This run uses the ASAP7 PDK with modified .lib files. The gates' delay, capacitance and power values were changed, so the results differ from those of the original ASAP7. The other PDK files (.lef, .gds, wire RC) are unchanged.

**src/rtl/operand_fetch_stage_pkg.sv**
```systemverilog
// Shared definitions for the ID stage: opcodes, FSM encoding, ID/EX bundle.
// The ID/EX bundle widths are fixed to the 32-bit MIPS datapath.
// The bubble value is the all-zero bundle (OutValid=0, every field 0).
package operand_fetch_stage_pkg;

  localparam int DATA_W = 32;
  localparam int ADDR_W = 5;

  localparam logic [5:0] OP_RTYPE = 6'h00;
  localparam logic [5:0] OP_LW    = 6'h23;
  localparam logic [5:0] OP_SW    = 6'h2b;
  localparam logic [5:0] OP_BEQ   = 6'h04;
  localparam logic [5:0] OP_BNE   = 6'h05;

  typedef enum logic {
    ST_RUN    = 1'b0,
    ST_BUBBLE = 1'b1
  } state_e;

  typedef struct packed {
    logic              valid;
    logic [DATA_W-1:0] pc;
    logic [DATA_W-1:0] a;
    logic [DATA_W-1:0] b;
    logic [DATA_W-1:0] imm;
    logic [ADDR_W-1:0] rt;
    logic [ADDR_W-1:0] rd;
    logic [5:0]        op;
    logic [5:0]        funct;
  } idex_t;

  localparam idex_t IDEX_BUBBLE = '0;

  // Instructions that actually read rt as a source (as opposed to writing it).
  function automatic logic uses_rt(input logic [5:0] op);
    return (op == OP_RTYPE) || (op == OP_BEQ) || (op == OP_BNE) || (op == OP_SW);
  endfunction

endpackage

```
**src/rtl/operand_bypass.sv**
```systemverilog
// Operand resolve mux: priority EX > MEM > WB > RegFile, register 0 forced to 0.
// Purely combinational, zero latency.
// A load in EX is never forwarded; the hazard logic stalls for that case instead.
module operand_bypass
  import operand_fetch_stage_pkg::*;
#(
  parameter int DW = DATA_W,
  parameter int AW = ADDR_W
) (
  input  logic [AW-1:0] rn_i,
  input  logic [DW-1:0] rf_dat_i,
  input  logic [AW-1:0] ex_wn_i,
  input  logic          ex_write_i,
  input  logic          ex_is_load_i,
  input  logic [DW-1:0] ex_result_i,
  input  logic [AW-1:0] mem_wn_i,
  input  logic          mem_write_i,
  input  logic [DW-1:0] mem_result_i,
  input  logic [AW-1:0] wb_wn_i,
  input  logic          wb_write_i,
  input  logic [DW-1:0] wb_wd_i,
  output logic [DW-1:0] opnd_o
);

  // Youngest producer wins; a load in EX falls through to older stages.
  always_comb begin
    opnd_o = rf_dat_i;
    if (rn_i == '0) begin
      opnd_o = '0;
    end else if (ex_write_i && !ex_is_load_i && (ex_wn_i == rn_i)) begin
      opnd_o = ex_result_i;
    end else if (mem_write_i && (mem_wn_i == rn_i)) begin
      opnd_o = mem_result_i;
    end else if (wb_write_i && (wb_wn_i == rn_i)) begin
      opnd_o = wb_wd_i;
    end
  end

endmodule

```
**src/rtl/operand_fetch_stage.sv**
```systemverilog
// ID stage: RegFile addressing, operand bypass, load-use stall, ID/EX register.
// Latency one cycle IF/ID -> ID/EX; two cycles when a load-use bubble is inserted.
// Stall holds PC and IF/ID for exactly one cycle per load; Flush kills ID/EX and wins.
module operand_fetch_stage
  import operand_fetch_stage_pkg::*;
#(
  // The ID/EX bundle is sized by the package; keep these at their defaults.
  parameter int DW = DATA_W,
  parameter int AW = ADDR_W
) (
  input  logic          clk_i,
  input  logic          rst_i,
  input  logic          in_valid_i,
  input  logic [31:0]   in_instr_i,
  input  logic [DW-1:0] in_pc_i,
  input  logic          flush_i,
  output logic [AW-1:0] rn1_o,
  output logic [AW-1:0] rn2_o,
  input  logic [DW-1:0] a_i,
  input  logic [DW-1:0] b_i,
  input  logic [AW-1:0] ex_wn_i,
  input  logic          ex_write_i,
  input  logic          ex_is_load_i,
  input  logic [DW-1:0] ex_result_i,
  input  logic [AW-1:0] mem_wn_i,
  input  logic          mem_write_i,
  input  logic [DW-1:0] mem_result_i,
  input  logic [AW-1:0] wb_wn_i,
  input  logic          wb_write_i,
  input  logic [DW-1:0] wb_wd_i,
  output logic          stall_o,
  output logic          out_valid_o,
  output logic [DW-1:0] out_pc_o,
  output logic [DW-1:0] out_a_o,
  output logic [DW-1:0] out_b_o,
  output logic [DW-1:0] out_imm_o,
  output logic [AW-1:0] out_rt_o,
  output logic [AW-1:0] out_rd_o,
  output logic [5:0]    out_op_o,
  output logic [5:0]    out_funct_o
);

  state_e        state_q;
  idex_t         idex_q;
  idex_t         idex_d;
  logic [DW-1:0] opnd_a;
  logic [DW-1:0] opnd_b;
  logic [5:0]    op;
  logic          hazard;

  assign op    = in_instr_i[31:26];
  assign rn1_o = in_instr_i[25:21];
  assign rn2_o = in_instr_i[20:16];

  operand_bypass #(.DW(DW), .AW(AW)) u_byp_a (
    .rn_i(rn1_o), .rf_dat_i(a_i),
    .ex_wn_i(ex_wn_i), .ex_write_i(ex_write_i), .ex_is_load_i(ex_is_load_i), .ex_result_i(ex_result_i),
    .mem_wn_i(mem_wn_i), .mem_write_i(mem_write_i), .mem_result_i(mem_result_i),
    .wb_wn_i(wb_wn_i), .wb_write_i(wb_write_i), .wb_wd_i(wb_wd_i),
    .opnd_o(opnd_a)
  );

  operand_bypass #(.DW(DW), .AW(AW)) u_byp_b (
    .rn_i(rn2_o), .rf_dat_i(b_i),
    .ex_wn_i(ex_wn_i), .ex_write_i(ex_write_i), .ex_is_load_i(ex_is_load_i), .ex_result_i(ex_result_i),
    .mem_wn_i(mem_wn_i), .mem_write_i(mem_write_i), .mem_result_i(mem_result_i),
    .wb_wn_i(wb_wn_i), .wb_write_i(wb_write_i), .wb_wd_i(wb_wd_i),
    .opnd_o(opnd_b)
  );

  // rt only counts as a source for instructions that read it; I-type ALU ops write it.
  assign hazard = in_valid_i && ex_is_load_i && ex_write_i && (ex_wn_i != '0) &&
                  ((ex_wn_i == rn1_o) || ((ex_wn_i == rn2_o) && uses_rt(op)));

  // Reset and Flush both suppress the stall in the same cycle they are seen.
  assign stall_o = !rst_i && !flush_i && (state_q == ST_RUN) && hazard;

  // Decode the IF/ID slot into the next ID/EX bundle.
  always_comb begin
    idex_d       = IDEX_BUBBLE;
    idex_d.valid = in_valid_i;
    idex_d.pc    = in_pc_i;
    idex_d.a     = opnd_a;
    idex_d.b     = opnd_b;
    idex_d.imm   = {{16{in_instr_i[15]}}, in_instr_i[15:0]};
    idex_d.rt    = in_instr_i[20:16];
    idex_d.rd    = in_instr_i[15:11];
    idex_d.op    = op;
    idex_d.funct = in_instr_i[5:0];
  end

  // Hazard FSM and ID/EX register; BUBBLE ignores the hazard so each load costs one bubble.
  always_ff @(posedge clk_i) begin
    if (rst_i) begin
      state_q <= ST_RUN;
      idex_q  <= IDEX_BUBBLE;
    end else if (flush_i) begin
      state_q <= ST_RUN;
      idex_q  <= IDEX_BUBBLE;
    end else begin
      case (state_q)
        ST_RUN: begin
          if (hazard) begin
            state_q <= ST_BUBBLE;
            idex_q  <= IDEX_BUBBLE;
          end else begin
            idex_q  <= idex_d;
          end
        end
        ST_BUBBLE: begin
          state_q <= ST_RUN;
          idex_q  <= idex_d;
        end
      endcase
    end
  end

  assign out_valid_o = idex_q.valid;
  assign out_pc_o    = idex_q.pc;
  assign out_a_o     = idex_q.a;
  assign out_b_o     = idex_q.b;
  assign out_imm_o   = idex_q.imm;
  assign out_rt_o    = idex_q.rt;
  assign out_rd_o    = idex_q.rd;
  assign out_op_o    = idex_q.op;
  assign out_funct_o = idex_q.funct;

endmodule

```
**config.mk**
```make
export PLATFORM = asap7
export DESIGN_NAME = operand_fetch_stage
export DESIGN_NICKNAME = d
export VERILOG_FILES = /design/src/rtl/operand_fetch_stage_pkg.sv /design/src/rtl/operand_bypass.sv /design/src/rtl/operand_fetch_stage.sv
export SDC_FILE = /design/constraint.sdc
export NUM_CORES = 1
export LEC_CHECK = 0
export ABC_AREA = 0
export BC_NLDM_LIB_FILES = /design/modified/asap7sc7p5t_AO_RVT_FF_nldm_211120.lib /design/modified/asap7sc7p5t_INVBUF_RVT_FF_nldm_220122.lib /design/modified/asap7sc7p5t_OA_RVT_FF_nldm_211120.lib /design/modified/asap7sc7p5t_SIMPLE_RVT_FF_nldm_211120.lib /design/modified/asap7sc7p5t_SEQ_RVT_FF_nldm_220123.lib
export BUFFER_PORTS_ARGS = -buffer_cell BUFx2_ASAP7_75t_R
export CAP_MARGIN = 10
export CORE_ASPECT_RATIO = 2
export CORE_UTILIZATION = 30
export CORNER = BC
export CTS_CLUSTER_SIZE = 12
export DETAILED_ROUTE_END_ITERATION = 8
export GPL_ROUTABILITY_DRIVEN = 0
export HOLD_SLACK_MARGIN = 12.0
export MAX_ROUTING_LAYER = M5
export SLEW_MARGIN = 10
export SYNTH_ARGS = -nofsm -noshare
export SYNTH_HDL_FRONTEND = slang
export SYNTH_HIERARCHICAL = 1
export SYNTH_MINIMUM_KEEP_SIZE = 0
export SYNTH_SLANG_ARGS = --single-unit
```
**constraint.sdc**
```tcl
# times in ps, capacitances in fF
create_clock -name clk_i -period 470 [get_ports clk_i]
set_input_delay 70.5 -clock clk_i [delete_from_list [all_inputs] [get_ports clk_i]]
set_output_delay 70.5 -clock clk_i [all_outputs]
set_load 2 [all_outputs]
```
**asap7_excerpts/config.mk**
```make
# Some lines of asap7/config.mk
# The design's config.mk overrides what is set with ?=.
export DONT_USE_CELLS          = *x1p*_ASAP7* *xp*_ASAP7*
export DONT_USE_CELLS          += SDF* ICG*
export PLACE_DENSITY ?= 0.60
export MIN_ROUTING_LAYER       ?= M2
export MIN_CLK_ROUTING_LAYER   ?= M4
export MAX_ROUTING_LAYER       ?= M7
```
**asap7_excerpts/tech.lef**
```lef
# Some lines of asap7/lef/asap7_tech_1x_201209.lef
LAYER M1
  TYPE ROUTING ;
  DIRECTION VERTICAL ;
  PITCH 0.036 ;
  WIDTH 0.018 ;
END M1
LAYER M2
  TYPE ROUTING ;
  DIRECTION HORIZONTAL ;
  WIDTH 0.018 ;
  PITCH 0.045 0.036 ;
END M2
LAYER M3
  TYPE ROUTING ;
  DIRECTION VERTICAL ;
  PITCH 0.036 ;
  WIDTH 0.018 ;
END M3
LAYER M4
  TYPE ROUTING ;
  DIRECTION HORIZONTAL ;
  PITCH 0.048 ;
  WIDTH 0.024 ;
END M4
LAYER M5
  TYPE ROUTING ;
  DIRECTION VERTICAL ;
  PITCH 0.048 ;
  WIDTH 0.024 ;
END M5
LAYER M6
  TYPE ROUTING ;
  DIRECTION HORIZONTAL ;
  PITCH 0.064 ;
  WIDTH 0.032 ;
END M6
LAYER M7
  TYPE ROUTING ;
  DIRECTION VERTICAL ;
  PITCH 0.064 ;
  WIDTH 0.032 ;
  TYPE ROUTING ;
  DIRECTION VERTICAL ;
END M7
# Some lines of asap7/lef/asap7sc7p5t_28_R_1x_220121a.lef
SITE asap7sc7p5t
  CLASS CORE ;
  SIZE 0.054 BY 0.270 ;
END asap7sc7p5t
```
**asap7_excerpts/setRC.tcl**
```tcl
# Some lines of asap7/setRC.tcl
# Resistance in kohm and capacitance in fF, per um of wire. Final timing uses extracted values instead.
set_layer_rc -layer M2 -resistance 4.62311E-02 -capacitance 1.84542E-01
set_layer_rc -layer M3 -resistance 3.63251E-02 -capacitance 1.53955E-01
set_layer_rc -layer M4 -resistance 2.03083E-02 -capacitance 1.89434E-01
set_layer_rc -layer M5 -resistance 1.93005E-02 -capacitance 1.71593E-01
set_layer_rc -layer M6 -resistance 1.18619E-02 -capacitance 1.76146E-01
set_layer_rc -layer M7 -resistance 1.25311E-02 -capacitance 1.47030E-01
set_wire_rc -signal -resistance 3.23151E-02 -capacitance 1.73323E-01
set_wire_rc -clock -resistance 5.13971E-02 -capacitance 1.44549E-01
```
**asap7_excerpts/modified/cells.lib**
```liberty
/* modified .lib: these are not the original PDK's values */
/* Excerpt of the modified library that the flow read. Cells: for some kinds of gate, the type with
   the most total area after synthesis of the first run. It also covers part of the worst setup path
   after synthesis of the first run. Delay tables are given for some arcs of that path, cut to the
   rows and columns near its slews and loads. Of an arc's conditions, only those that set its delay
   on the path are kept. The other tables are samples, cut to their first index points. All files
   have the units and conditions of the first. Other cells, attributes and tables are omitted. */
/* /design/modified/asap7sc7p5t_AO_RVT_FF_nldm_211120.lib (modified) */
library (asap7sc7p5t_AO_RVT_FF_nldm_211120) {
  delay_model : table_lookup;
  capacitive_load_unit (1,ff);
  leakage_power_unit : "1pW";
  time_unit : "1ps";
  voltage_unit : "1V";
  nom_voltage : 0.77;
  lu_table_template (delay_template_7x7_x1) {
    variable_1 : input_net_transition;
    variable_2 : total_output_net_capacitance;
  }
  power_lut_template (power_template_7x7_x1) {
    variable_1 : input_transition_time;
    variable_2 : total_output_net_capacitance;
  }
  cell (AO211x2_ASAP7_75t_R) {
    area : 0.23328;
    pin (Y) {
      direction : output;
      function : "(A1 * A2) + (B) + (C)";
      max_capacitance : 92.16;
      timing () {
        related_pin : "B";
        timing_sense : positive_unate;
        timing_type : combinational;
        when : "(A1 * !A2 * !C)";
        cell_fall (delay_template_7x7_x1) {
          index_1 ("10, 20, 40");
          index_2 ("2.88, 5.76");
          values ( \
            "18.7058, 22.4672", \
            "20.7024, 24.4593", \
            "23.7219, 27.5823" \
          );
        }
      }
    }
    pin (A1) {
      direction : input;
      capacitance : 0.74928;
    }
    pin (A2) {
      direction : input;
      capacitance : 0.710013;
    }
    pin (B) {
      direction : input;
      capacitance : 0.677838;
    }
    pin (C) {
      direction : input;
      capacitance : 0.708049;
    }
  }
  cell (AO21x1_ASAP7_75t_R) {
    area : 0.08748;
    leakage_power () {
      value : 155.009;
    }
    pin (Y) {
      direction : output;
      function : "(A1 * A2) + (B)";
      max_capacitance : 46.08;
      internal_power () {
        related_pin : "B";
        when : "(!A1 * !A2)";
        rise_power (power_template_7x7_x1) {
          index_1 ("5, 10");
          index_2 ("0.72, 1.44");
          values ( \
            "0.154458, 0.161725", \
            "0.147042, 0.153021" \
          );
        }
      }
    }
    pin (A1) {
      direction : input;
      capacitance : 0.465006;
    }
    pin (A2) {
      direction : input;
      capacitance : 0.47563;
    }
    pin (B) {
      direction : input;
      capacitance : 0.475847;
    }
  }
  cell (AOI21x1_ASAP7_75t_R) {
    area : 0.11664;
    pin (Y) {
      direction : output;
      function : "(!A1 * !B) + (!A2 * !B)";
      max_capacitance : 23.04;
      timing () {
        related_pin : "A2";
        timing_sense : negative_unate;
        timing_type : combinational;
        cell_rise (delay_template_7x7_x1) {
          index_1 ("5, 10, 20");
          index_2 ("1.44, 2.88, 5.76");
          values ( \
            "8.58853, 11.9566, 18.6099", \
            "9.70315, 13.0683, 19.7185", \
            "11.6162, 15.2542, 21.9701" \
          );
        }
      }
    }
    pin (A1) {
      direction : input;
      capacitance : 0.929842;
    }
    pin (A2) {
      direction : input;
      capacitance : 0.817327;
    }
    pin (B) {
      direction : input;
      capacitance : 0.931215;
    }
  }
}
/* /design/modified/asap7sc7p5t_INVBUF_RVT_FF_nldm_220122.lib (modified) */
library (asap7sc7p5t_INVBUF_RVT_FF_nldm_211120) {
  lu_table_template (delay_template_7x7_x1) {
    variable_1 : input_net_transition;
    variable_2 : total_output_net_capacitance;
  }
  cell (BUFx2_ASAP7_75t_R) {
    area : 0.0729;
    leakage_power () {
      value : 137.426;
    }
    pin (Y) {
      direction : output;
      function : "A";
      max_capacitance : 92.16;
      timing () {
        related_pin : "A";
        timing_sense : positive_unate;
        timing_type : combinational;
        cell_fall (delay_template_7x7_x1) {
          index_1 ("5, 10, 20");
          index_2 ("5.76, 11.52, 23.04");
          values ( \
            "13.7889, 18.7177, 28.2734", \
            "14.9322, 19.8596, 29.4258", \
            "17.1595, 22.0569, 31.6179" \
          );
        }
      }
    }
    pin (A) {
      direction : input;
      capacitance : 0.467404;
    }
  }
  cell (BUFx3_ASAP7_75t_R) {
    area : 0.08748;
    pin (Y) {
      direction : output;
      function : "A";
      max_capacitance : 92.16;
      timing () {
        related_pin : "A";
        timing_sense : positive_unate;
        timing_type : combinational;
        cell_fall (delay_template_7x7_x1) {
          index_1 ("5, 10, 20");
          index_2 ("5.76, 11.52");
          values ( \
            "11.7165, 15.1229", \
            "12.8584, 16.2661", \
            "15.0492, 18.466" \
          );
        }
      }
    }
    pin (A) {
      direction : input;
      capacitance : 0.561746;
    }
  }
  cell (INVx1_ASAP7_75t_R) {
    area : 0.04374;
    leakage_power () {
      value : 40.1179;
    }
    pin (Y) {
      direction : output;
      function : "!A";
      max_capacitance : 46.08;
      timing () {
        related_pin : "A";
        timing_sense : negative_unate;
        timing_type : combinational;
        cell_rise (delay_template_7x7_x1) {
          index_1 ("5, 10");
          index_2 ("0.72, 1.44");
          values ( \
            "5.09658, 7.03448", \
            "6.54694, 8.68469" \
          );
        }
      }
    }
    pin (A) {
      direction : input;
      capacitance : 0.574321;
    }
  }
}
/* /design/modified/asap7sc7p5t_OA_RVT_FF_nldm_211120.lib (modified) */
library (asap7sc7p5t_OA_RVT_FF_nldm_211120) {
  lu_table_template (delay_template_7x7_x1) {
    variable_1 : input_net_transition;
    variable_2 : total_output_net_capacitance;
  }
  power_lut_template (power_template_7x7_x1) {
    variable_1 : input_transition_time;
    variable_2 : total_output_net_capacitance;
  }
  cell (OA21x2_ASAP7_75t_R) {
    area : 0.10206;
    leakage_power () {
      value : 200.084;
    }
    pin (Y) {
      direction : output;
      function : "(A1 * B) + (A2 * B)";
      max_capacitance : 92.16;
      timing () {
        related_pin : "A1";
        timing_sense : positive_unate;
        timing_type : combinational;
        cell_rise (delay_template_7x7_x1) {
          index_1 ("5, 10, 20");
          index_2 ("1.44, 2.88, 5.76");
          values ( \
            "12.7819, 14.85, 18.3924", \
            "13.9762, 16.0448, 19.5845", \
            "16.2661, 18.3134, 21.8459" \
          );
        }
      }
      internal_power () {
        related_pin : "B";
        when : "(!A1 * A2)";
        rise_power (power_template_7x7_x1) {
          index_1 ("5, 10, 20");
          index_2 ("1.44, 2.88, 5.76");
          values ( \
            "0.424512, 0.444157, 0.466049", \
            "0.412977, 0.431318, 0.454374", \
            "0.403678, 0.416803, 0.424888" \
          );
        }
      }
    }
    pin (A1) {
      direction : input;
      capacitance : 0.661642;
    }
    pin (A2) {
      direction : input;
      capacitance : 0.693884;
    }
    pin (B) {
      direction : input;
      capacitance : 0.680863;
    }
  }
}
/* /design/modified/asap7sc7p5t_SIMPLE_RVT_FF_nldm_211120.lib (modified) */
library (asap7sc7p5t_SIMPLE_RVT_FF_nldm_250407) {
  lu_table_template (delay_template_7x7) {
    variable_1 : input_net_transition;
    variable_2 : total_output_net_capacitance;
  }
  cell (AND4x1_ASAP7_75t_R) {
    area : 0.10206;
    cell_leakage_power : 124.74;
    leakage_power () {
      value : 124.74;
    }
    pin (Y) {
      direction : output;
      function : "(A * B * C * D)";
      max_capacitance : 46.08;
      timing () {
        related_pin : "A";
        timing_sense : positive_unate;
        timing_type : combinational;
        cell_rise (delay_template_7x7) {
          index_1 ("5, 10, 20");
          index_2 ("0.72, 1.44");
          values ( \
            "18.0826, 20.8236", \
            "19.1823, 21.9221", \
            "21.6439, 24.3713" \
          );
        }
      }
    }
    pin (A) {
      direction : input;
      capacitance : 0.723349;
    }
    pin (B) {
      direction : input;
      capacitance : 0.675245;
    }
    pin (C) {
      direction : input;
      capacitance : 0.673322;
    }
    pin (D) {
      direction : input;
      capacitance : 0.693062;
    }
  }
  cell (NAND2x1_ASAP7_75t_R) {
    area : 0.08748;
    cell_leakage_power : 119.027;
    leakage_power () {
      value : 119.027;
    }
    pin (Y) {
      direction : output;
      function : "(!A) + (!B)";
      max_capacitance : 46.08;
      timing () {
        related_pin : "A";
        timing_sense : negative_unate;
        timing_type : combinational;
        cell_rise (delay_template_7x7) {
          index_1 ("5, 10");
          index_2 ("0.72, 1.44, 2.88");
          values ( \
            "5.9713, 7.51304, 10.51", \
            "7.23336, 8.78431, 11.8016" \
          );
        }
      }
    }
    pin (A) {
      direction : input;
      capacitance : 0.873974;
    }
    pin (B) {
      direction : input;
      capacitance : 0.875246;
    }
  }
  cell (NOR3x1_ASAP7_75t_R) {
    area : 0.16038;
    cell_leakage_power : 103.762;
    leakage_power () {
      value : 103.762;
    }
    pin (Y) {
      direction : output;
      function : "(!A * !B * !C)";
      max_capacitance : 46.08;
      timing () {
        related_pin : "A";
        timing_sense : negative_unate;
        timing_type : combinational;
        cell_rise (delay_template_7x7) {
          index_1 ("5, 10");
          index_2 ("0.72, 1.44");
          values ( \
            "8.05539, 10.5338", \
            "9.69143, 12.2031" \
          );
        }
      }
    }
    pin (A) {
      direction : input;
      capacitance : 1.63616;
    }
    pin (B) {
      direction : input;
      capacitance : 1.592;
    }
    pin (C) {
      direction : input;
      capacitance : 1.54721;
    }
  }
  cell (OR3x1_ASAP7_75t_R) {
    area : 0.08748;
    cell_leakage_power : 80.8154;
    leakage_power () {
      value : 80.8154;
    }
    pin (Y) {
      direction : output;
      function : "(A) + (B) + (C)";
      max_capacitance : 46.08;
    }
    pin (A) {
      direction : input;
      capacitance : 0.732138;
    }
    pin (B) {
      direction : input;
      capacitance : 0.686769;
    }
    pin (C) {
      direction : input;
      capacitance : 0.72382;
    }
  }
  cell (OR4x1_ASAP7_75t_R) {
    area : 0.10206;
    pin (Y) {
      direction : output;
      function : "(A) + (B) + (C) + (D)";
      max_capacitance : 46.08;
      timing () {
        related_pin : "D";
        timing_sense : positive_unate;
        timing_type : combinational;
        cell_fall (delay_template_7x7) {
          index_1 ("5, 10, 20");
          index_2 ("0.72, 1.44");
          values ( \
            "30.5729, 34.0261", \
            "31.5269, 34.9776", \
            "33.3343, 36.7945" \
          );
        }
      }
    }
    pin (A) {
      direction : input;
      capacitance : 0.735762;
    }
    pin (B) {
      direction : input;
      capacitance : 0.687282;
    }
    pin (C) {
      direction : input;
      capacitance : 0.685814;
    }
    pin (D) {
      direction : input;
      capacitance : 0.706096;
    }
  }
  cell (XOR2x2_ASAP7_75t_R) {
    area : 0.16038;
    cell_leakage_power : 307.554;
    leakage_power () {
      value : 307.554;
    }
    pin (Y) {
      direction : output;
      function : "(A * !B) + (!A * B)";
      max_capacitance : 92.16;
      timing () {
        related_pin : "B";
        timing_sense : negative_unate;
        timing_type : combinational;
        when : "A";
        cell_fall (delay_template_7x7) {
          index_1 ("5, 10");
          index_2 ("1.44, 2.88");
          values ( \
            "19.5042, 21.6802", \
            "20.4381, 22.6154" \
          );
        }
      }
    }
    pin (A) {
      direction : input;
      capacitance : 0.965951;
    }
    pin (B) {
      direction : input;
      capacitance : 1.04929;
    }
  }
}
/* /design/modified/asap7sc7p5t_SEQ_RVT_FF_nldm_220123.lib (modified) */
library (asap7sc7p5t_SEQ_RVT_FF_nldm_220123) {
  lu_table_template (delay_template_7x7) {
    variable_1 : input_net_transition;
    variable_2 : total_output_net_capacitance;
  }
  power_lut_template (passive_power_template_7x1) {
    variable_1 : input_transition_time;
  }
  cell (DFFHQNx1_ASAP7_75t_R) {
    area : 0.2916;
    leakage_power () {
      value : 206.456;
    }
    pin (QN) {
      direction : output;
      function : "IQN";
      max_capacitance : 46.08;
      timing () {
        related_pin : "CLK";
        timing_sense : non_unate;
        timing_type : rising_edge;
        cell_rise (delay_template_7x7) {
          index_1 ("5, 10");
          index_2 ("0.72, 1.44, 2.88");
          values ( \
            "27.0039, 29.669, 34.0263", \
            "28.2622, 30.8954, 35.2578" \
          );
        }
      }
    }
    pin (CLK) {
      direction : input;
      capacitance : 0.448929;
      internal_power () {
        when : "(!D * !QN)";
        fall_power (passive_power_template_7x1) {
          index_1 ("5, 10");
          values ( \
            "1.08031, 1.07159" \
          );
        }
      }
    }
    pin (D) {
      direction : input;
      capacitance : 0.534361;
    }
    ff (IQN,IQNN) {
      clocked_on : "CLK";
      next_state : "!D";
    }
  }
}
```
(results with the modified .lib)
* The excerpt's cells in the synthesized netlist of the first run
** Instances and area
- DFFHQNx1 :: count 125, area 36.450 µm²
- OA21x2 :: count 251, area 25.617 µm²
- AO21x1 :: count 129, area 11.285 µm²
- BUFx2 :: count 138, area 10.060 µm²
- INVx1 :: count 129, area 5.642 µm²
- XOR2x2 :: count 21, area 3.368 µm²
- BUFx3 :: count 9, area 0.787 µm²
- OR3x1 :: count 8, area 0.700 µm²
- NOR3x1 :: count 4, area 0.642 µm²
- NAND2x1 :: count 7, area 0.612 µm²
- AND4x1 :: count 3, area 0.306 µm²
- OR4x1 :: count 3, area 0.306 µm²
- AO211x2 :: count 1, area 0.233 µm²
- AOI21x1 :: count 2, area 0.233 µm²
- other types (10) :: count 222, area 26.783 µm²
- all cells :: count 1052, area 123.026 µm²

* Cell delays on the worst setup path before layout of the first run
OpenSTA, ideal clock, no wires.
** Start of the path
- Kind :: input-to-output
- Input arrival :: 70.5 ps
** Arcs
- XOR2x2 :: arc B to Y, edges rise to fall, input transition 0.0 ps, fanout 1, load 0.71 fF, arc delay 17.5 ps, output arrival 88.0 ps
- OR4x1 :: arc D to Y, edges fall to fall, input transition 6.8 ps, fanout 1, load 0.68 fF, arc delay 30.7 ps, output arrival 118.7 ps
- AO211x2 :: arc B to Y, edges fall to fall, input transition 11.6 ps, fanout 8, load 3.74 fF, arc delay 20.2 ps, output arrival 138.8 ps
- BUFx2 :: arc A to Y, edges fall to fall, input transition 12.2 ps, fanout 10, load 5.83 fF, arc delay 15.5 ps, output arrival 154.3 ps
- BUFx3 :: arc A to Y, edges fall to fall, input transition 12.4 ps, fanout 10, load 6.93 fF, arc delay 14.1 ps, output arrival 168.4 ps
- AOI21x1 :: arc A2 to Y, edges fall to rise, input transition 10.4 ps, fanout 1, load 2.00 fF, arc delay 11.1 ps, output arrival 179.5 ps
** At the end point
- Arrival :: 179.5 ps
- Data required time :: 399.5 ps
- Setup slack :: 220.0 ps

(results with the modified .lib)
==> reports/qor_table.md, run 1 <==
| Group | Metric | Reported |
|---|---|---|
| status | Outcome | finished clean |
| min path | Hold WC Path Type | input port to flip-flop |
| yosys | Portion of synthesized cell area occupied by the leading cell type | 29.6% |
| route | ANT nets after route | 0 |
| pwr | Tot Pwr | 0.00164 W |
| cells and area | Multi-input gate area in the final layout | 69.5 um2 |
| clock network | Max H-tree Level | 4 |
| yosys | Yosys warning count | 34 |
| yosys | Synth async-reset ratio | 0% |
| worst setup path | Critical setup path kind | input port to output pin |
| pwr | Power share of the clock group | 38.7% |
| yosys | Post-synthesis instance area | 123 um2 |
| yosys | Post-synth top flop | DFFHQNx1_ASAP7_75t_R |
| floorplanning | Die outline width | 16.3 um |
| clock network | Worst skew pair latency | 42 ps |
| timing | Unrepaired setup endpoints after global routing | no |
| clock network | Number of buffers inserted during clock tree synthesis | 17 |
| yosys | Syn_area_per_cell | 0.117 um2 |
| yosys | Most area-consuming cells after synthesis | DFFHQNx1_ASAP7_75t_R (30%), OA21x2_ASAP7_75t_R (21%), OA211x2_ASAP7_75t_R (18%), AO21x1_ASAP7_75t_R (9.2%), BUFx2_ASAP7_75t_R (8.2%) |
| cells and area | # diodes | 0 |
| yosys | Cell taking the most area after synthesis | DFFHQNx1_ASAP7_75t_R |
| pwr | Internal Power | 0.00132 W |
| clock network | Post-CTS Hold Fix Bufs | 0 |
| worst setup path | CP endpoint kind | output pin |
| cells and area | P&R area growth vs syn | 27.6% |
| worst setup path | Master of the slowest instance on the critical path | OR5x1_ASAP7_75t_R |
| floorplanning | Chip height | 30.6 um |
| grt | Overflow left after global routing | 0 |
| route | WL per Instance | 2.89 um |
| cells and area | NumNets Final | 1597 |
| pwr | Combinational share of power | 22.6% |
| pwr | Switching Fraction | 19.6% |
| clock network | Clock Sinks | 125 |
| placement | Post-detail-place hpwl | 3390 um |
| worst setup path | Max incr delay on CP | 44 ps |
| timing | Final number of max-transition violations | 0 |
| cells and area | Area taken by flip-flops and latches | 36.5 um2 |
| yosys | Synthesized flop and latch total | 125 |
| job | Max cap viols | 0 |
| cells and area | Share of cells above drive strength 1 | 69.6% |
| placement | Buffers added on ports | 408 |
| route | DRC errors left | 0 |
| yosys | Post-Synthesis Cells | 1052 |
| clock network | Setup repair bufs after CTS | 0 |
| timing | Peak Freq | 3320 MHz |
| timing | Final period utilization | 64.0% |
| clock network | Post-cts repair resize count | 0 |
| floorplanning | Total Die Area | 500 um2 |
| placement | Post-Place Cell Area | 150 um2 |
| route | Number of DRC markers in iteration 0 | 198 |
| worst setup path | CP Buf/Inv Count | 2 |
| worst setup path | Data required time at the worst endpoint | 400 ps |
| worst setup path | Critical Path Source Type | input port |
| cells and area | Count of fill cells added during filler insertion | 2081 |
| timing | Hold Fails Final Rpt | 0 |
| route | Count of vias placed by the detailed router | 11300 |
| route | First-pass detailed-route iteration total | 4 |
| pwr | Maximum vdd ir drop | 0.00389 V |
| clock network | Root buffer selected by CTS | BUFx8_ASAP7_75t_R |
| clock network | TritonCTS clock tree | done |
| yosys | Most common cell in the synthesized netlist | OA21x2_ASAP7_75t_R |
| worst setup path | Critical Path AT | 230 ps |
| pwr | Power Density | 10400 nW/um2 |
| timing | Final clock skew | 7.98 ps |
| grt | Global-route total usage across every layer | 13.9% |
| timing | Endpoints failing setup | 0 |
| worst setup path | Critical-path cell list | BUFx2 -> OR5x1 -> NAND2x2 -> OR3x1 -> AOI21x1 -> BUFx2 |
| worst setup path | Maximum net fanout on the critical path | 48 |
| floorplanning | Standard-cell rows | 105 |
| worst setup path | Delay-heaviest family, CP | simple AND/OR/NAND/NOR gates |
| clock network | Clock-pin slew reported for the worst setup and hold paths after clock tree synthesis | 7 ps |
| clock network | Clk buf depth | 2 |
| worst setup path | Cell seen most often among critical-path stages | BUFx2_ASAP7_75t_R |
| grt | Global-route wire length before repair | 6470 um |
| timing | Worst Tran Pin Value | 156 ps |
| timing | Setup Total Neg Slack | 0 ps |
| floorplanning | Std-Cell Core Area | 404 um2 |
| route | Via density per instance | 7.16 |
| cells and area | Post-layout instance area | 157 um2 |
| yosys | Synth top cells by count | OA21x2_ASAP7_75t_R (251), OA211x2_ASAP7_75t_R (188), BUFx2_ASAP7_75t_R (138), AO21x1_ASAP7_75t_R (129), INVx1_ASAP7_75t_R (129) |
| yosys | Distinct cell type count of the synthesized netlist | 24 |
| floorplanning | Initial cell density of the core | 30.4% |
| pwr | Leakage power summed over all cells | 164 nW |
| pwr | Sw Pwr | 0.000321 W |
| timing | Min Clock Period, post-route | 301 ps |
| timing | Rel. slew slack | 51.3% |
| cells and area | Fraction of the core area covered by cells at the end of the flow | 38.8% |
| grt | Via count of the first global-routing pass | 10700 |
| yosys | Sequential element share of the synthesized area | 29.6% |
| pwr | Sequential Power Share | 38.7% |
| yosys | Synth Net Count | 1299 |
| route | Aggregate routed wire length | 4550 um |
| floorplanning | # IOs | 409 |
| grt | Largest net degree at the start of global routing | 88 |
[worst register-to-register path, stage delays in order, from the launching register on]
cell and delay, ps:
DFFHQNx1_ASAP7_75t_R 27, AND4x1_ASAP7_75t_R 24, NAND2x2_ASAP7_75t_R 30, BUFx6f_ASAP7_75t_R 34
OA211x2_ASAP7_75t_R 88, OA21x2_ASAP7_75t_R 11
[cell type report]
class	instances	area share, %
Clock buffer	19	3.53
Sequential cell	125	23.2
Inverter	129	3.59
Tap cell	210	3.90
Timing Repair Buffer	431	20.4
Clock inverter	13	1.10
Multi-Input combinational cell	646	44.3
[routing by layer]
metal	vias up	routed length, um	global-route usage (%)
M1	4278	-	-
M2	5930	1550	21.0
M3	868	2240	22.6
M4	182	477	3.96
M5	0	282	4.43
M6	0	0	-
M7	-	0	-
[power by group through the flow]
| stage | clock network, W | logic (W) | registers, W |
|---|---|---|---|
| 3_3_place_gp | 0 | 0.000368 | 0.000646 |
| 3_5_place_dp | 0 | 0.000370 | 0.000646 |
| 6_report | 0.000635 | 0.000370 | 0.000634 |
| 4_1_cts | 0.000645 | 0.000370 | 0.000635 |
| 5_1_grt | 0.000656 | 0.000381 | 0.000634 |
| 2_1_floorplan | 0 | 0.000270 | 0.000644 |
[sequential cells by signal, indices dropped and copies added, names as in the netlist]
register and count:
out_b_o 32, out_a_o 32, out_pc_o 32, out_valid_o 1, out_op_o 6, out_imm_o 16, state_q 1, out_rt_o 5
[final timing paths]
kind	cells past startpoint	start	end	slack [ps]
setup reg to reg	5	state_q$_SDFF_PP0_	out_op_o[2]$_SDFF_PP0_	248
hold / removal	2	in_instr_i[30]	out_op_o[4]$_SDFF_PP0_	48
setup / recovery	6	ex_wn_i[1]	stall_o	169
hold reg to reg	3	state_q$_SDFF_PP0_	out_imm_o[2]$_SDFF_PP0_	80
[kinds of logic after synthesis]
group / share of synthesized area, %
buffers and inverters: 14.0
and+or+nand+nor: 2.95
xor gates and xnor gates: 5.23
DFF: 29.6
AOI/OAI and AO/OA: 48.2
[layout by cell type (no fill, tap or decap), drive strengths merged, types with 7 or more instances in the layout]
cell type and instances:
XNOR2 18, OR3 8, OA211 188, OA21 251
INV 140, BUF 450, XOR2 22, DFFHQN 125
AO21 129, NAND2 7
[metrics by stage]
| stage | std cells | hold WS [ps] | setup WS (ps) |
|---|---|---|---|
| floorplan | 1052 | 68.3 | 220 |
| global placement | 1541 | 86.1 | 147 |
| detailed placement | 1541 | 85.8 | 148 |
| CTS | 1573 | 42.5 | 166 |
| global route | 1573 | 46.8 | 160 |
| finish | 1573 | 47.8 | 169 |
Note: power is estimated with default switching activity, not from simulation.
==> run 2, diff against run 1 <==
ABC_AREA = 1   (was 0)
clock period = 273 ps   (was 470 ps; I/O delays follow)
(results with the modified .lib)
==> reports/qor_table.md, run 2 <==
| Group | Metric | Reported | vs previous |
|---|---|---|---|
| status | Outcome | finished clean |  |
| grt | Overflow left after global routing | 0 | unchanged |
| clock network | Clock Sinks | 125 | unchanged |
| yosys | Distinct cell type count of the synthesized netlist | 23 | -4.2% |
| min path | Hold WC Path Type | input port to flip-flop |  |
| clock network | Clk buf depth | 2 | unchanged |
| worst setup path | Data required time at the worst endpoint | 232 ps | -167 ps |
| worst setup path | Critical R2R Launch | state_q$_SDFF_PP0_ |  |
| route | Number of DRC markers in iteration 0 | 140 | -29% |
| timing | Final period utilization | 68.5% |  |
| job | Max cap viols | 0 | unchanged |
| timing | Final number of max-transition violations | 0 | unchanged |
| placement | Pre-CTS setup slack | 73.5 ps | -74.0 ps |
| cells and area | Count of fill cells added during filler insertion | 2556 | +23% |
| cells and area | P&R area growth vs syn | 23.6% |  |
| placement | Buffers added on ports | 408 | unchanged |
| worst setup path | R2R Path End | out_imm_o[13]$_SDFF_PP0_ |  |
| pwr | Tot Pwr | 0.00281 W | +71% |
| worst setup path | Maximum net fanout on the critical path | 5 | -90% |
| route | Via density per instance | 6.40 | -11% |
| yosys | Most area-consuming cells after synthesis | DFFHQNx1_ASAP7_75t_R (23%), AOI21x1_ASAP7_75t_R (19%), NAND3x1_ASAP7_75t_R (14%), NAND2x1_ASAP7_75t_R (10%), OAI21x1_ASAP7_75t_R (10%) |  |
| cells and area | # diodes | 0 | unchanged |
| floorplanning | Die outline width | 18.1 um | +11% |
| yosys | Synth top cells by count | INVx1_ASAP7_75t_R (297), AOI21x1_ASAP7_75t_R (252), NAND2x1_ASAP7_75t_R (182), NAND3x1_ASAP7_75t_R (138), OAI21x1_ASAP7_75t_R (134) |  |
| floorplanning | Total Die Area | 620 um2 | +24% |
| route | M4 Wirelength | 684 um | +43% |
| yosys | Post-synth top flop | DFFHQNx1_ASAP7_75t_R |  |
| timing | Hold Fails Final Rpt | 0 | unchanged |
| cells and area | Most common cell after layout, fill and taps aside | BUFx2_ASAP7_75t_R |  |
| route | ANT nets after route | 0 | unchanged |
| min path | Start point of the worst hold path | in_instr_i[29] |  |
| worst setup path | Critical Path AT | 146 ps | -84 ps |
| clock network | Post-CTS Hold Fix Bufs | 52 | +52 |
| timing | Setup Total Neg Slack | 0 ps | unchanged |
| min path | Hold Path Sink | out_op_o[3]$_SDFF_PP0_ |  |
| floorplanning | Standard-cell rows | 119 | +13% |
| yosys | Post-Synthesis Cells | 1333 | +27% |
| clock network | Number of buffers inserted during clock tree synthesis | 17 | unchanged |
| pwr | Leakage power summed over all cells | 184 nW | +12% |
| timing | Final clock skew | 5.41 ps | -2.56 ps |
| route | Count of vias placed by the detailed router | 12500 | +11% |
| cells and area | Most frequent cells in the layout | BUFx2_ASAP7_75t_R (461), INVx1_ASAP7_75t_R (297), AOI21x1_ASAP7_75t_R (252), NAND2x1_ASAP7_75t_R (182), NAND3x1_ASAP7_75t_R (138) |  |
| floorplanning | # IOs | 409 | unchanged |
| yosys | Most common cell in the synthesized netlist | INVx1_ASAP7_75t_R |  |
| timing | Endpoints failing setup | 0 | unchanged |
| grt | Largest net degree at the start of global routing | 79 | -10% |
| yosys | Synth async-reset ratio | 0% | unchanged |
| route | DRC errors left | 0 | unchanged |
| route | WL per Instance | 2.47 um | -14% |
| clock network | Clock-pin slew reported for the worst setup and hold paths after clock tree synthesis | 6 ps | about the same |
| clock network | Setup repair bufs after CTS | 0 | unchanged |
| timing | Unrepaired setup endpoints after global routing | no |  |
| yosys | Yosys warning count | 34 | unchanged |
| floorplanning | Std-Cell Core Area | 515 um2 | +27% |
| yosys | Synth Net Count | 1580 | +22% |
| clock network | Post-cts repair resize count | 0 | unchanged |
| yosys | Cell taking the most area after synthesis | DFFHQNx1_ASAP7_75t_R |  |
| worst setup path | CP endpoint kind | output pin |  |
| yosys | Sequential element share of the synthesized area | 23.4% | -6.2 points |
| route | M3 WL post-DR | 1960 um | -13% |
| min path | Instance count along the most critical hold path | 3 | +1 |
| timing | Worst Slack Setup Final | 86.0 ps | -83.0 ps |
| floorplanning | Chip height | 34.2 um | +12% |
| clock network | Worst skew pair latency | 40 ps | -2 ps |
| grt | Via count of the first global-routing pass | 11600 | +8.1% |
| pwr | Maximum vdd ir drop | 0.00974 V | +150% |
| grt | Global-route total usage across every layer | 12.0% | -1.9 points |
| timing | Min Clock Period, post-route | 187 ps |  |
| clock network | Root buffer selected by CTS | BUFx8_ASAP7_75t_R |  |
| worst setup path | Critical Path Source Type | input port |  |
| clock network | Max H-tree Level | 4 | unchanged |
| worst setup path | Setup slack of the most critical reg-to-reg path | 108 ps | -140 ps |
| route | Aggregate routed wire length | 4840 um | +6.3% |
| route | First-pass detailed-route iteration total | 4 | unchanged |
| timing | Peak Freq | 5350 MHz |  |
| worst setup path | Critical setup path kind | input port to output pin |  |
| worst setup path | Reg2reg path depth | 4 | -1 |
| floorplanning | Initial cell density of the core | 30.2% | -0.19 points |
| yosys | Syn_area_per_cell | 0.117 um2 | about the same |
| placement | Post-Place Cell Area | 182 um2 | +21% |
| cells and area | NumNets Final | 1952 | +22% |
| yosys | Synthesized flop and latch total | 125 | unchanged |
| placement | Post-detail-place hpwl | 3620 um | +6.6% |
| cells and area | Post-layout instance area | 193 um2 | +23% |
| yosys | Post-synthesis instance area | 156 um2 | +27% |
| timing | Worst Tran Pin Value | 189 ps | +32.7 ps |
| timing | Rel. slew slack | 41.1% | -10 points |
| yosys | Portion of synthesized cell area occupied by the leading cell type | 23.4% | -6.2 points |
| clock network | TritonCTS clock tree | done |  |
| pwr | Power Density | 14600 nW/um2 | +40% |
| grt | Global-route wire length before repair | 6990 um | +8.1% |
| cells and area | Share of cells above drive strength 1 | 32.9% | -37 points |
| route | Wire length on M2 | 2120 um | +37% |
[run 2: cell types whose count changed after synthesis, sizes merged, moves of 129 or more]
cell   delta
AOI21   +250
NAND2   +189
NAND3   +141
OA211   -188
OAI21   +134
AO21    -129
INV     +188
OA21    -250
[run 2: how the worst max path moves through the flow]
stage,to,from,slack (ps)
2_1_floorplan,stall_o,ex_wn_i[0],105
3_3_place_gp,out_b_o[27]$_SDFF_PP0_,in_instr_i[17],74
3_5_place_dp,out_b_o[24]$_SDFF_PP0_,in_instr_i[16],73
4_1_cts,stall_o,ex_wn_i[0],87
5_1_grt,stall_o,in_instr_i[17],80
6_report,stall_o,ex_wn_i[0],86
[run 2: where the power goes]
part | switching [W] | internal [W]
combinational | 0.000327 | 0.000306
sequential | 0.00000858 | 0.00108
clock | 0.000346 | 0.000736
[run 2: worst max-delay path, cell delays in order]
cell                 delay (ps)
BUFx2_ASAP7_75t_R            14
INVx1_ASAP7_75t_R            11
NAND2x1_ASAP7_75t_R           9
NAND2x1_ASAP7_75t_R           6
NAND3x1_ASAP7_75t_R           9
INVx1_ASAP7_75t_R             7
NAND2x1_ASAP7_75t_R           7
OAI21x1_ASAP7_75t_R          11
NAND3x1_ASAP7_75t_R          11
INVx1_ASAP7_75t_R             8
BUFx2_ASAP7_75t_R            11
[run 2: logic make-up (layout without fill, tap and decap cells)]
family / count (synthesis) / in the layout / share of synthesized area, %
simple gates: 350 / 350 / 27.3
compound gates: 387 / 387 / 29.0
xor+xnor: 19 / 19 / 2.13
buf+inv: 452 / 837 / 18.2
flops: 125 / 125 / 23.4
[run 2: layout make-up]
class / instances / area [um2] / area share, %
tap: 238 / 6.94 / 3.60
inverter: 317 / 14.4 / 7.49
timing repair buffer: 488 / 36.5 / 19.0
multi-input combinational: 756 / 91.1 / 47.3
clock inverter: 14 / 1.79 / 0.931
sequential: 125 / 36.5 / 18.9
clock buffer: 18 / 5.38 / 2.79
[run 2: metrics by stage]
step | hold WS (ps) | cells | util (%)
floorplan | 42.6 | 1333 | -
global placement | 51.2 | 1872 | 35.3
detailed placement | 51.4 | 1872 | 35.3
CTS | 12.1 | 1956 | 37.4
global route | 14.1 | 1956 | 37.4
finish | 15.4 | 1956 | 37.4
[run 2: routing by layer]
layer	GRT usage (%)	vias up	part of all wire, %
M6	-	0	0
M5	1.64	0	1.6
M2	24.5	6725	44
M1	-	4805	-
M4	3.86	59	14
M7	-	-	0
M3	15.6	935	41
==> run 3, diff against run 2 <==
clock period = 190 ps   (was 273 ps; I/O delays follow)
(results with the modified .lib)
==> reports/qor_table.md, run 3 (synthesis results as in run 2) <==
| Group | Metric | Reported | vs previous |
|---|---|---|---|
| grt | Via count of the first global-routing pass | 12200 | +5.2% |
| placement | Post-detail-place hpwl | 3750 um | +3.6% |
| timing | Hold Fails Final Rpt | 0 | unchanged |
| route | Wire length on M2 | 2070 um | -2.2% |
| timing | Min Clock Period, post-route | 172 ps |  |
| pwr | Power Density | 19900 nW/um2 | +36% |
| grt | Global-route total usage across every layer | 12.1% | +0.094 points |
| placement | Pre-CTS setup slack | 19.1 ps | -54.4 ps |
| worst setup path | Max incr delay on CP | 28 ps | +14 ps |
| job | Max cap viols | 0 | unchanged |
| route | Number of DRC markers in iteration 0 | 189 | +35% |
| clock network | Clk buf depth | 2 | unchanged |
| cells and area | Share of cells above drive strength 1 | 41.1% | +8.1 points |
| route | ANT nets after route | 0 | unchanged |
| clock network | Post-cts repair resize count | 0 | unchanged |
| cells and area | Count of fill cells added during filler insertion | 2530 | -1.0% |
| timing | Endpoints failing setup | 0 | unchanged |
| route | Via density per instance | 6.10 | -4.8% |
| placement | Buffers added on ports | 408 | unchanged |
| worst setup path | Critical Path AT | 143 ps | -3 ps |
| pwr | Leakage power summed over all cells | 208 nW | +13% |
| cells and area | NumNets Final | 2189 | +12% |
| clock network | Worst skew pair latency | 46 ps | +6 ps |
| route | Aggregate routed wire length | 4890 um | +1.2% |
| worst setup path | Critical-path cell list | AND4x1 -> OA21x2 -> NAND3x1 -> INVx1 -> BUFx2 |  |
| timing | Peak Freq | 5830 MHz |  |
| route | WL per Instance | 2.23 um | -9.8% |
| worst setup path | Maximum net fanout on the critical path | 7 | +2 |
| min path | Hold WC Path Type | input port to flip-flop |  |
| clock network | Clock-pin slew reported for the worst setup and hold paths after clock tree synthesis | 7 ps | about the same |
| worst setup path | Critical setup path kind | flip-flop to output pin |  |
| worst setup path | Master of the slowest instance on the critical path | DFFHQNx1_ASAP7_75t_R |  |
| route | M4 Wirelength | 740 um | +8.2% |
| worst setup path | CP Buf/Inv Count | 2 | -3 |
| grt | Global-route wire length before repair | 7110 um | +1.7% |
| route | M3 WL post-DR | 2020 um | +3.3% |
| timing | Rel. slew slack | 78.0% | +37 points |
| clock network | TritonCTS clock tree | done |  |
| grt | Routing usage on M2 | 24.3% | -0.22 points |
| floorplanning | # IOs | 409 | unchanged |
| worst setup path | Delay-heaviest family, CP | simple AND/OR/NAND/NOR gates |  |
| grt | Grt peak-use layer | M2 |  |
| cells and area | Most common cell after layout, fill and taps aside | BUFx2_ASAP7_75t_R |  |
| floorplanning | Chip height | 34.2 um | unchanged |
| cells and area | Most frequent cells in the layout | BUFx2_ASAP7_75t_R (667), INVx1_ASAP7_75t_R (297), AOI21x1_ASAP7_75t_R (252), NAND2x1_ASAP7_75t_R (182), NAND3x1_ASAP7_75t_R (138) |  |
| floorplanning | Standard-cell rows | 119 | unchanged |
| floorplanning | Initial cell density of the core | 30.2% | unchanged |
| floorplanning | Die outline width | 18.1 um | unchanged |
| worst setup path | Critical Path Source Type | flip-flop |  |
| cells and area | # diodes | 0 | unchanged |
| clock network | Number of buffers inserted during clock tree synthesis | 17 | unchanged |
| pwr | Maximum vdd ir drop | 0.0120 V | +23% |
| cells and area | Final cell count without fillers | 2193 | +12% |
| route | DRC errors left | 0 | unchanged |
| grt | Largest net degree at the start of global routing | 53 | -33% |
| cells and area | P&R area growth vs syn | 35.5% |  |
| status | Outcome | finished clean |  |
| grt | Global-route M3 utilization | 15.8% | +0.20 points |
| floorplanning | Total Die Area | 620 um2 | unchanged |
| timing | Worst Tran Pin Value | 70.5 ps | -118 ps |
| timing | Worst Slack Setup Final | 18.4 ps | -67.6 ps |
| clock network | Root buffer selected by CTS | BUFx8_ASAP7_75t_R |  |
| worst setup path | Data required time at the worst endpoint | 162 ps | -71 ps |
| grt | Overflow left after global routing | 0 | unchanged |
| floorplanning | Std-Cell Core Area | 515 um2 | unchanged |
| pwr | Tot Pwr | 0.00419 W | +49% |
| clock network | Max H-tree Level | 4 | unchanged |
| timing | Final period utilization | 90.3% |  |
| worst setup path | CP endpoint kind | output pin |  |
| route | First-pass detailed-route iteration total | 4 | unchanged |
| route | Count of vias placed by the detailed router | 13400 | +6.8% |
| placement | Dpl cells | 1903 | +1.7% |
| timing | Final number of max-transition violations | 0 | unchanged |
| timing | Setup Total Neg Slack | 0 ps | unchanged |
| clock network | Clock Sinks | 125 | unchanged |
| timing | Final clock skew | 11.2 ps | +5.81 ps |
| timing | Unrepaired setup endpoints after global routing | no |  |
| grt | M4 GRT Util | 4.45% | +0.58 points |
-- run 3: changes by cell type in the layout (fill, tap and decap cells not counted), sizes merged --
cell	delta
BUF	+238
INV	-2
CKINVDC	+1
-- run 3: report_power, final --
| part | switching [W] | internal [W] | total (W) | leakage, nW |
|---|---|---|---|---|
| clock network | 0.000502 | 0.00108 | 0.00158 | 9.97 |
| registers | 0.0000123 | 0.00155 | 0.00157 | 27.9 |
| logic | 0.000495 | 0.000548 | 0.00104 | 170 |
-- run 3: path summary, 6_finish.rpt --
path	from	cells past startpoint	end	slack (ps)
worst max-delay path	state_q$_SDFF_PP0_	5	stall_o	18
worst min-delay path	mem_result_i[9]	5	out_a_o[9]$_SDFF_PP0_	11
worst max register to register	state_q$_SDFF_PP0_	4	out_pc_o[29]$_SDFF_PP0_	52
worst min register to register	state_q$_SDFF_PP0_	4	state_q$_SDFF_PP0_	62
-- run 3: through the flow --
step / instance area, um2 / util [%] / hold slack [ps]
detailed placement: 185 / 35.9 / 39.0
global route: 211 / 41.0 / 12.4
floorplan: 156 / - / 30.1
CTS: 208 / 40.4 / 12.2
finish: 211 / 41.0 / 10.5
global placement: 185 / 35.9 / 38.8
-- run 3: layout make-up --
| cell class | instances | area [um2] | area share (%) |
|---|---|---|---|
| tap | 238 | 6.94 | 3.29 |
| clock inverter | 13 | 1.95 | 0.925 |
| timing repair buffer | 725 | 54.8 | 26.0 |
| multi-input combinational | 756 | 91.1 | 43.1 |
| sequential | 125 | 36.5 | 17.3 |
| clock buffer | 19 | 5.50 | 2.60 |
| inverter | 317 | 14.4 | 6.83 |
-- run 3: per-layer routing --
layer  vias up  share of wire [%]
M6           0                  0
M2        7055                 42
M5           0                1.2
M7           -                  0
M3         981                 41
M1        5280                  -
M4          54                 15
-- run 3: repair_timing --
action                     in CTS  in global routing
setup endpoints to repair       0                  0
hold buffers                  220                 38
setup buffers                   0                  0
hold endpoints to repair       99                 29
-- run 3: worst register-to-register path, stage delays in order, from the launching register on --
cell and delay, ps:
DFFHQNx1_ASAP7_75t_R 28, AND4x1_ASAP7_75t_R 20, OA21x2_ASAP7_75t_R 22, BUFx6f_ASAP7_75t_R 21, AOI21x1_ASAP7_75t_R 33
